**src/rtl/pci_target_ctrl.sv**
```systemverilog
// PCI target-side transaction controller.
// Latches the address phase, claims memory read/write cycles that the
// downstream decoder hits, drives DEVSEL#/TRDY#/STOP# and the AD read path,
// and owns the small target memory behind the claimed address window.
module pci_target_ctrl #(
  parameter logic [31:0] BASE_ADDR = 32'd21,
  parameter int          NUM_WORDS = 4
) (
  input  logic        clk,
  input  logic        rst_n,
  input  logic        frame_n,
  input  logic        irdy_n,
  input  logic [3:0]  cbe_n,
  input  logic [31:0] ad_in,
  input  logic        hit,
  output logic [31:0] addr_q,
  output logic [31:0] ad_out,
  output logic        ad_oe,
  output logic        devsel_n,
  output logic        trdy_n,
  output logic        stop_n
);

  localparam int          IW            = (NUM_WORDS > 1) ? $clog2(NUM_WORDS) : 1;
  localparam logic [31:0] LAST_ADDR     = BASE_ADDR + 32'(NUM_WORDS) - 32'd1;
  localparam logic [3:0]  CMD_MEM_READ  = 4'b0110;
  localparam logic [3:0]  CMD_MEM_WRITE = 4'b0111;

  typedef enum logic [2:0] {
    IDLE,
    DECODE,
    TURN,
    DATA,
    DISC,
    WAIT_IDLE
  } state_t;

  state_t      state, state_nxt;
  logic [3:0]  cmd, cmd_nxt;
  logic [31:0] addr_nxt;
  logic [31:0] ad_out_nxt;
  logic        ad_oe_nxt;
  logic        devsel_nxt;
  logic        trdy_nxt;
  logic        stop_nxt;
  logic [31:0] mem     [NUM_WORDS];
  logic [31:0] mem_nxt [NUM_WORDS];

  logic          xfer;
  logic [31:0]   addr_inc;
  logic          cur_in_range;
  logic          inc_in_range;
  logic [IW-1:0] cur_idx;
  logic [IW-1:0] inc_idx;

  // A data phase completes only when both initiator and target are ready.
  assign xfer         = !irdy_n && !trdy_n;
  assign addr_inc     = addr_q + 32'd1;
  assign cur_in_range = (addr_q >= BASE_ADDR) && (addr_q <= LAST_ADDR);
  assign inc_in_range = (addr_inc >= BASE_ADDR) && (addr_inc <= LAST_ADDR);
  assign cur_idx      = IW'(addr_q - BASE_ADDR);
  assign inc_idx      = IW'(addr_inc - BASE_ADDR);

  // State, bus outputs and memory all update together on the clock edge.
  always_ff @(posedge clk or negedge rst_n) begin
    if (!rst_n) begin
      state    <= IDLE;
      cmd      <= 4'd0;
      addr_q   <= 32'd0;
      ad_out   <= 32'd0;
      ad_oe    <= 1'b0;
      devsel_n <= 1'b1;
      trdy_n   <= 1'b1;
      stop_n   <= 1'b1;
      for (int i = 0; i < NUM_WORDS; i++) begin
        mem[i] <= 32'd0;
      end
    end else begin
      state    <= state_nxt;
      cmd      <= cmd_nxt;
      addr_q   <= addr_nxt;
      ad_out   <= ad_out_nxt;
      ad_oe    <= ad_oe_nxt;
      devsel_n <= devsel_nxt;
      trdy_n   <= trdy_nxt;
      stop_n   <= stop_nxt;
      for (int i = 0; i < NUM_WORDS; i++) begin
        mem[i] <= mem_nxt[i];
      end
    end
  end

  // Transaction sequencing: every register holds unless the current state moves it.
  always_comb begin
    state_nxt  = state;
    cmd_nxt    = cmd;
    addr_nxt   = addr_q;
    ad_out_nxt = ad_out;
    ad_oe_nxt  = ad_oe;
    devsel_nxt = devsel_n;
    trdy_nxt   = trdy_n;
    stop_nxt   = stop_n;
    for (int i = 0; i < NUM_WORDS; i++) begin
      mem_nxt[i] = mem[i];
    end

    case (state)
      IDLE: begin
        if (!frame_n) begin
          addr_nxt  = ad_in;
          cmd_nxt   = cbe_n;
          state_nxt = DECODE;
        end
      end

      DECODE: begin
        if (hit && (cmd == CMD_MEM_WRITE)) begin
          devsel_nxt = 1'b0;
          trdy_nxt   = 1'b0;
          state_nxt  = DATA;
        end else if (hit && (cmd == CMD_MEM_READ)) begin
          devsel_nxt = 1'b0;
          state_nxt  = TURN;
        end else begin
          state_nxt = WAIT_IDLE;
        end
      end

      TURN: begin
        ad_oe_nxt  = 1'b1;
        ad_out_nxt = cur_in_range ? mem[cur_idx] : 32'd0;
        trdy_nxt   = 1'b0;
        state_nxt  = DATA;
      end

      DATA: begin
        if (xfer) begin
          // The address advances on every completed phase so bursts walk the window.
          addr_nxt = addr_inc;
          if ((cmd == CMD_MEM_WRITE) && cur_in_range) begin
            for (int b = 0; b < 4; b++) begin
              if (!cbe_n[b]) begin
                mem_nxt[cur_idx][8*b +: 8] = ad_in[8*b +: 8];
              end
            end
          end
          if ((cmd == CMD_MEM_READ) && inc_in_range) begin
            ad_out_nxt = mem[inc_idx];
          end
          if (frame_n) begin
            devsel_nxt = 1'b1;
            trdy_nxt   = 1'b1;
            ad_oe_nxt  = 1'b0;
            state_nxt  = IDLE;
          end else if (addr_q == LAST_ADDR) begin
            // The next phase would fall outside the window, so disconnect.
            trdy_nxt  = 1'b1;
            stop_nxt  = 1'b0;
            ad_oe_nxt = 1'b0;
            state_nxt = DISC;
          end
        end
      end

      DISC: begin
        if (frame_n) begin
          devsel_nxt = 1'b1;
          stop_nxt   = 1'b1;
          trdy_nxt   = 1'b1;
          state_nxt  = WAIT_IDLE;
        end
      end

      WAIT_IDLE: begin
        if (frame_n && irdy_n) begin
          state_nxt = IDLE;
        end
      end

      default: begin
        state_nxt = IDLE;
      end
    endcase
  end

endmodule

```
**config.mk**
```make
export PLATFORM = ihp-sg13g2
export DESIGN_NAME = pci_target_ctrl
export DESIGN_NICKNAME = d
export VERILOG_FILES = /design/src/rtl/pci_target_ctrl.sv
export SDC_FILE = /design/constraint.sdc
export NUM_CORES = 1
export LEC_CHECK = 0
export BUFFER_PORTS_ARGS = -buffer_cell sg13g2_buf_2
export CAP_MARGIN = 20
export CORE_MARGIN = 22
export CORE_UTILIZATION = 64
export DETAILED_ROUTE_END_ITERATION = 7
export PLACE_DENSITY = 0.91
export SKIP_CTS_REPAIR_TIMING = 1
export SLEW_MARGIN = 25
export SYNTH_ARGS = -nofsm -noshare
export SYNTH_HDL_FRONTEND = slang
export SYNTH_SLANG_ARGS = --single-unit
```
**constraint.sdc**
```tcl
create_clock -name clk -period 2.4 [get_ports clk]
set_input_delay 0.36 -clock clk [delete_from_list [all_inputs] [get_ports clk]]
set_output_delay 0.36 -clock clk [all_outputs]
set_load 0.02 [all_outputs]
```
==> results of run 1 <==
[stage by stage]
step                      utilization [%]  worst slack (ns)  hold slack [ns]  cell area (sq um)
after detailed placement             68.6             0.361            0.293              21200
after floorplan                         -             0.729            0.277              20300
after global placement               68.6             0.423            0.294              21200
final                                73.2             0.228            0.275              22600
after global routing                 73.2             0.138            0.257              22600
after CTS                            73.2             0.283            0.260              22600
[worst max-delay path: stages, from the launching register on]
cell and delay [ns]:
dfrbpq_1 0.27, buf_1 0.27, nand3_1 0.28, nor2_2 0.14, nand4_1 0.15, a221oi_1 0.20
a21oi_2 0.25, buf_1 0.26, mux2_1 0.19
[power breakdown]
part / internal (mW) / switching (mW)
clock: 1.90 / 0.993
combinational: 1.46 / 1.15
sequential: 5.00 / 0.309
total: 8.36 / 2.45
[cells in the final DEF (no fill, tap or decap), drive strengths merged, types with 9 or more instances in the layout]
master	n
nand3	17
dfrbpq	203
nor2	32
inv	51
mux2	163
a22oi	19
o21ai	88
a21oi	42
nor4	26
nand2	54
buf	265
a21o	9
nand2b	15
mux4	64
nand4	10
[cell families after synthesis]
| logic type | after synthesis | share of synthesized area, % |
|---|---|---|
| muxes | 227 | 26.6 |
| xor gates and xnor gates | 2 | 0.143 |
| buffers and inverters | 134 | 6.30 |
| AOI/OAI and AO/OA | 161 | 7.63 |
| DFF | 203 | 49.0 |
| and+or+nand+nor | 204 | 10.4 |
[worst max path at each step]
| stage | from | endpoint | depth (start not counted) | slack (ns) |
|---|---|---|---|---|
| final | addr_q[0] | ad_out[22] | 8 | 0.23 |
| after global routing | addr_q[0] | ad_out[22] | 8 | 0.14 |
| after CTS | addr_q[1] | ad_out[22] | 8 | 0.28 |
| after detailed placement | addr_q[0] | mem[83] | 8 | 0.36 |
| after global placement | addr_q[27] | mem[86] | 7 | 0.42 |
| after floorplan | addr_q[1] | mem[84] | 11 | 0.73 |
[per-layer routing]
| layer | global-route usage, % | share of wire, % |
|---|---|---|
| Metal5 | 0 | 0.24 |
| Metal3 | 17.4 | 43 |
| Metal2 | 29.3 | 51 |
| Metal4 | 0.892 | 6.2 |
[cells in the mapped netlist]
library cell  instances
buf_16                1
nor3_2                2
nand2_2               1
or2_1                 7
a21o_1                9
a221oi_1              3
buf_1                37
nor4_1                6
or3_1                 1
dfrbpq_1            203
a22oi_1              19
nor2_1               31
and2_1                8
and3_1                7
inv_1                51
nand2_1              53
a21oi_1              41
xnor2_1               2
and4_1                7
nand2b_1             15
buf_4                 6
nand3_1              17
buf_2                22
buf_8                17
nand3b_1              4
mux4_1               64
o21ai_1              88
nor3_1                5
or4_1                 4
a21oi_2               1
nor2_2                1
mux2_1              163
nand4_1              10
nor2b_1               5
nor4_2               20
[cell type report]
cell class | instances | share of cell area, %
sequential | 203 | 44.0
multi-input combinational | 594 | 40.1
timing repair buffer | 231 | 8.31
clock buffer | 34 | 6.34
inverter | 51 | 1.23
[state kept, by name (all words and copies together), names as in the netlist]
register  cells
addr_q       32
mem         128
stop_n        1
trdy_n        1
devsel_n      1
state         3
ad_oe         1
ad_out       32
cmd           4
==> impl_metrics.json, run 1 <==
{
  "cts.sinks": 203,
  "r2r_slack_ns": 0.23,
  "cellLeakagePower_nw": 691,
  "grt_pass1_wl_um": 65100,
  "layout-drive-gt1-share_pct": 15.3,
  "maxCapViolCount": 0,
  "tritoncts": "built",
  "dr_wl_metal3_um": 18400,
  "r2r-end": "ad_out[22]",
  "ys_ff_latch": 203,
  "rsz0062_at_grt": "false",
  "ys_top_cells_by_area": "dfrbpq_1, mux2_1, mux4_1, o21ai_1, nor4_2",
  "pwr_density_cell_nw_per_um2": 478,
  "synth_cell_types": 35,
  "crit_required_ns": 2.57,
  "total_power_mw": 10.8,
  "relSlewSlack_pct": 78.5,
  "vias": 8493,
  "drc_errors": 0,
  "synth_largest_area_cell": "dfrbpq_1",
  "fp.coreArea_sq_um": 30900,
  "multi_input_area_sq_um": 9080,
  "io_pins": 109,
  "ctsHtreeMaxLevel": 2,
  "synth_top_area_share_pct": 49.0,
  "numCtsBuffers": 31,
  "vias_per_cell": 7.63,
  "worstSkewPairLatency_ns": 0.30,
  "wl_metal4_um": 2650,
  "whs_path_depth": 2,
  "totalWireLength_um": 42900,
  "grt_pass1_vias": 8551,
  "maxSlewViolCount": 0,
  "final.setup_skew_ns": 0.0134,
  "grt_overflow": 0,
  "gp_congestion": 0.534,
  "post_synth.cell_area_avg_sq_um": 21.8,
  "fin_crit_ns": 2.17,
  "io_buffer_count": 108,
  "synthesis.area_sq_um": 20300,
  "ys_seq_area_share_pct": 49.0,
  "die_h_um": 222,
  "wirelength_metal2_um": 21800,
  "syn2layout_area_growth_pct": 11.4,
  "fillers": 1175,
  "ff2ff_path_depth": 8,
  "wire_per_inst_um": 38.6,
  "row_count": 46,
  "die_area_sq_um": 49300,
  "ir_drop_v": 0.00634,
  "crit_type": "flop to flop",
  "status": "finished clean",
  "drtIter0Drc": 686,
  "start_util_pct": 65.7,
  "antenna_found_initial": 0,
  "taps": 0,
  "reg2reg_from": "addr_q[0]",
  "dp_cells": 1079,
  "ant_nets": 0,
  "yosys_warnings": 1,
  "cp-start-kind": "flop",
  "antenna_cells": 0,
  "clockRootBuffer": "buf_8",
  "hp-start": "ad_in[21]",
  "grt_start_max_net_pins": 9,
  "drv_fanout": 0,
  "fin_setup_tns_ns": 0,
  "synthCells": 931,
  "grtUsageTotal_pct": 11.5,
  "clk_pin_slew_ns": 0.03,
  "fin_cells": 1113,
  "cp_max_fo": 8,
  "crit_path_end_kind": "flop",
  "clock.fmax_mhz": 460,
  "clock_path_buffers": 3,
  "worstPathArrival_ns": 2.34,
  "regArea_sq_um": 9940,
  "period_share_pct": 90.5,
  "finalSetupViolations": 0,
  "synth_nets": 972,
  "die_width_um": 222,
  "dpl.hpwl_um": 30900,
  "drtPass1Iterations": 5,
  "min_path_type": "primary input to flop",
  "hold_end": "mem[21]",
  "layout.nets": 1153,
  "finalHoldViolations": 0,
  "max_slew.worst_pin.slew_ns": 0.538
}
(Power assumes the default switching activity.)
==> run 2: changes to the inputs <==
- CORE_ASPECT_RATIO: unset -> 0.7
==> run 2 against run 1 <==
- sequential power is essentially flat
- utilization shrank 1.1 points
- maximum frequency grew 1.7%
- count of clock-buffer cells in the layout is the same
- non-clock buffer count is the same
- combinational power is essentially flat
- setup slack gained 0.036 ns
- worst hold slack gained 0.018 ns
- sequential share of layout area is essentially flat
- flip-flop and latch count is the same
- critical path type unchanged
- largest cell class unchanged
- highest routed layer unchanged
==> impl_metrics.json, run 2 (synthesized netlist as in run 1, its figures left out) <==
{
  "status": "finished clean",
  "cp.buffers_inverters": 2,
  "drc_errors": 0,
  "ant_nets": 0,
  "final_common_cell": "dfrbpq_1",
  "ctsHtreeMaxLevel": 2,
  "clock_path_buffers": 3,
  "crit_path_end_kind": "flop",
  "critical_path.cell_chain": "or2_1, a22oi_1, or4_1, or4_1, buf_1, nor4_2, buf_1, mux2_1",
  "antenna_cells": 0,
  "finish.instance_area_sq_um": 22600,
  "finalSetupViolations": 0,
  "syn2layout_area_growth_pct": 11.4,
  "layout.nets": 1153,
  "final.setup_skew_ns": 0.0139,
  "rsz0062_at_grt": "false",
  "cts.sinks": 203,
  "die_h_um": 193,
  "drtIter0Drc": 599,
  "dpl.hpwl_um": 31700,
  "crit_required_ns": 2.57,
  "grt_start_max_net_pins": 9,
  "dr_wl_metal3_um": 20300,
  "largest_reg_flops": 128,
  "grt_pass1_vias": 8600,
  "fillers": 1201,
  "pwr_density_cell_nw_per_um2": 479,
  "clock.fmax_mhz": 468,
  "relSlewSlack_pct": 81.2,
  "min_path_type": "primary input to flop",
  "drv_fanout": 0,
  "cellLeakagePower_nw": 721,
  "die_area_sq_um": 49600,
  "start_util_pct": 64.8,
  "wire_per_inst_um": 38.3,
  "worstSkewPairLatency_ns": 0.30,
  "period_share_pct": 89.0,
  "vias": 8387,
  "io_pins": 109,
  "mostFrequentLayoutCells": "dfrbpq_1, mux2_1, buf_1",
  "grt_overflow": 0,
  "crit_family": "simple AND/OR/NAND/NOR gates",
  "largest-register": "mem",
  "tritoncts": "built",
  "totalWireLength_um": 42600,
  "vias_per_cell": 7.54,
  "finalHoldViolations": 0,
  "drtPass1Iterations": 5,
  "io_buffer_count": 108,
  "placed_area_sq_um": 21200,
  "die_width_um": 257,
  "gp_congestion": 0.547,
  "regArea_sq_um": 9940,
  "fp.coreArea_sq_um": 31300,
  "grtUsageTotal_pct": 11.2,
  "maxSlewViolCount": 0,
  "taps": 0,
  "multi_input_area_sq_um": 9080,
  "cp-start-kind": "flop",
  "row_count": 39,
  "clk_pin_slew_ns": 0.03,
  "worstPathArrival_ns": 2.31,
  "cp_max_fo": 8,
  "fin_setup_tns_ns": 0,
  "clockRootBuffer": "buf_8",
  "antenna_found_initial": 0,
  "fin_crit_ns": 2.14,
  "maxCapViolCount": 0,
  "cp_slowest_cell": "buf_1",
  "wl_metal4_um": 1870,
  "grt_pass1_wl_um": 64900,
  "layout-drive-gt1-share_pct": 15.5,
  "ir_drop_v": 0.00893,
  "crit_type": "flop to flop",
  "numCtsBuffers": 31,
  "wirelength_metal2_um": 20400,
  "max_slew.worst_pin.slew_ns": 0.471,
  "largest_registers": "mem: 128 flops, ad_out: 32 flops, addr_q: 32 flops",
  "cp_slowest_stage_delay_ns": 0.32
}
-- run 2: changes by cell type in the layout (fill, tap and decap cells not counted) --
cell | before | now
buf_2 | 111 | 113
buf_4 | 0 | 1
buf_1 | 120 | 117
-- run 2: per-stage QoR --
stage	util (%)	setup slack [ns]	instances	power, mW	hold WS [ns]
2_1_floorplan	-	0.729	931	7.35	0.277
3_3_place_gp	67.6	0.413	1079	7.84	0.288
3_5_place_dp	67.6	0.329	1079	7.91	0.294
4_1_cts	72.2	0.321	1113	10.8	0.282
5_1_grt	72.2	0.189	1113	11.1	0.280
6_report	72.2	0.265	1113	10.8	0.293
-- run 2: cell type report --
cell class,instances,share of cell area (%)
multi-input cells,594,40.1
flip-flops and latches,203,44.0
repair buffers,231,8.35
clock buffers,34,6.34
inverters,51,1.23
-- run 2: layer usage --
metal	part of all wire (%)	GRT usage [%]	vias to the layer above
Metal1	-	-	4013
Metal2	48	26.6	4028
Metal3	48	18.9	337
Metal4	4.4	0.351	9
Metal5	0.11	0	-
-- run 2: worst paths after layout --
check	start	endpoint	slack, ns	cells past startpoint
max	addr_q[0]	mem[46]	0.26	8
min	ad_in[23]	mem[23]	0.29	2
max reg2reg	addr_q[0]	mem[46]	0.26	8
min reg2reg	stop_n	stop_n	0.30	2
max in group asynchronous	rst_n	mem[60]	1.28	4
min in group asynchronous	rst_n	addr_q[27]	0.33	1
-- run 2: power by group --
group / switching, mW / internal, mW / total, mW
Combinational: 1.18 / 1.46 / 2.64
Sequential: 0.297 / 5.00 / 5.30
Clock: 1.00 / 1.90 / 2.90
Total: 2.48 / 8.37 / 10.8
==> run 3: changes to the inputs <==
- CORE_ASPECT_RATIO: 0.7 -> 1.75
- CORE_UTILIZATION: 64 -> 60
- PLACE_DENSITY: 0.91 -> 0.86
- clock period: 2.4 -> 2.08 ns (I/O delays scaled with it)
==> run 3 against run 2 <==
- final cell count up 0.99%
- sequential power up 15%
- largest cell class unchanged
- worst hold slack got worse by 0.043 ns
- flip-flop and latch count stayed put
- utilization decreased by 4.4 points
==> impl_metrics.json, run 3 (synthesized netlist as in run 1, its figures left out) <==
{
  "status": "finished clean",
  "utilization_pct": 67.8,
  "relSlewSlack_pct": 83.2,
  "cts.sinks": 203,
  "ctsHtreeMaxLevel": 2,
  "drtPass1Iterations": 4,
  "clock.fmax_mhz": 503,
  "multi_input_area_sq_um": 9080,
  "fp.coreArea_sq_um": 33600,
  "tritoncts": "built",
  "totalWireLength_um": 40900,
  "p_clk_share_pct": 26.7,
  "worstPathArrival_ns": 2.16,
  "fin_crit_ns": 1.99,
  "path_common_cell": "buf_1",
  "r2r-end": "ad_out[12]",
  "finalHoldViolations": 0,
  "dpl.hpwl_um": 30700,
  "grt_pass1_wl_um": 62300,
  "layout.nets": 1164,
  "critical_path.cell_chain": "buf_1, buf_1, buf_1, buf_1, mux4_1, nand2_1, o21ai_1, mux2_1",
  "layout-drive-gt1-share_pct": 17.1,
  "vias_per_cell": 7.43,
  "clk_pin_slew_ns": 0.03,
  "gp_congestion": 0.545,
  "grtUsageTotal_pct": 10.3,
  "die_h_um": 287,
  "drv_fanout": 0,
  "pwr_density_cell_nw_per_um2": 547,
  "cp_max_fo": 8,
  "p_int_mw": 9.67,
  "crit_required_ns": 2.25,
  "ff2ff_path_depth": 8,
  "grt_overflow": 0,
  "finalSetupViolations": 0,
  "min_path_type": "primary input to flop",
  "clockRootBuffer": "buf_8",
  "grt_start_max_net_pins": 9,
  "worstSkewPairLatency_ns": 0.30,
  "die_area_sq_um": 52600,
  "numCtsBuffers": 31,
  "total_power_mw": 12.4,
  "cp_slowest_cell": "buf_1",
  "io_buffer_count": 108,
  "regArea_sq_um": 9940,
  "cp_slowest_stage_delay_ns": 0.33,
  "io_pins": 109,
  "power_frac_comb_pct": 24.3,
  "max_slew.worst_pin.slew_ns": 0.420,
  "start_util_pct": 60.5,
  "cp-start-kind": "flop",
  "largest_reg_flops": 128,
  "crit_type": "flop to flop",
  "grt_pass1_vias": 8229,
  "largest-register": "mem",
  "drtIter0Drc": 528,
  "fin_setup_tns_ns": 0,
  "wire_per_inst_um": 36.4,
  "pwr-share-seq_pct": 49.0,
  "taps": 0,
  "swShare_pct": 22.3,
  "maxSlewViolCount": 0,
  "crit_end": "ad_out[12]",
  "syn2layout_area_growth_pct": 12.1,
  "die_width_um": 183,
  "fillers": 1406,
  "row_count": 64,
  "antenna_cells": 0,
  "final_common_cell": "dfrbpq_1",
  "cellLeakagePower_nw": 846,
  "ir_drop_v": 0.00468,
  "mostFrequentLayoutCells": "dfrbpq_1, mux2_1, buf_2",
  "antenna_found_initial": 0,
  "final.setup_skew_ns": 0.00840,
  "largest_registers": "mem: 128 flops, ad_out: 32 flops, addr_q: 32 flops",
  "maxCapViolCount": 0,
  "switching_power_mw": 2.78,
  "reg2reg_from": "addr_q[0]",
  "drc_errors": 0,
  "crit_start": "addr_q[0]",
  "ant_nets": 0,
  "rsz0062_at_grt": "false",
  "r2r_slack_ns": 0.09,
  "crit_path_end_kind": "flop",
  "vias": 8353,
  "period_share_pct": 95.6,
  "clock_path_buffers": 3
}
run 3: metrics by stage:
step	hold WS (ns)	cells	instance area, sq um	worst slack [ns]
after floorplan	0.277	931	20300	0.409
after global placement	0.284	1088	21300	0.204
after detailed placement	0.285	1088	21300	0.112
after CTS	0.237	1122	22700	0.119
after global routing	0.222	1124	22800	0.0136
final	0.250	1124	22800	0.0905
run 3: cell type report:
cell class | count | area share [%]
sequential | 203 | 43.7
inverter | 51 | 1.22
multi-input combinational | 594 | 39.9
timing repair buffer | 242 | 8.87
clock buffer | 34 | 6.30
run 3: worst min-delay path by stage:
stage | start | to | slack [ns] | cells past startpoint
after CTS | ad_in[22] | mem[22] | 0.24 | 2
after detailed placement | stop_n | stop_n | 0.28 | 2
final | ad_in[26] | mem[90] | 0.25 | 2
after global placement | stop_n | stop_n | 0.28 | 2
after global routing | ad_in[16] | mem[48] | 0.22 | 2
after floorplan | devsel_n | devsel_n | 0.28 | 2
run 3: critical path: cells and delay by family, from the launching register on:
kind / cells / cell delay, ns
flops: 1 / 0.25
compound gates: 1 / 0.06
mux: 2 / 0.42
simple gates: 1 / 0.05
buf+inv: 4 / 1.08
run 3: per-layer routing:
| layer | share of wire [%] | wire (um) | vias to the layer above | global-route usage [%] |
|---|---|---|---|---|
| Metal4 | 5.6 | 2280 | 2 | 0.537 |
| Metal1 | - | - | 4018 | - |
| Metal5 | 0.059 | 24 | - | 0 |
| Metal2 | 54 | 22000 | 3977 | 28.6 |
| Metal3 | 41 | 16600 | 356 | 14.1 |
run 3: power groups by stage:
stage          sequential (mW)  combinational (mW)  clock, mW
2_1_floorplan             6.18                2.30          0
3_3_place_gp              6.12                2.95          0
3_5_place_dp              6.13                2.99          0
4_1_cts                   6.09                3.02       3.31
5_1_grt                   6.14                3.18       3.45
6_report                  6.10                3.03       3.32
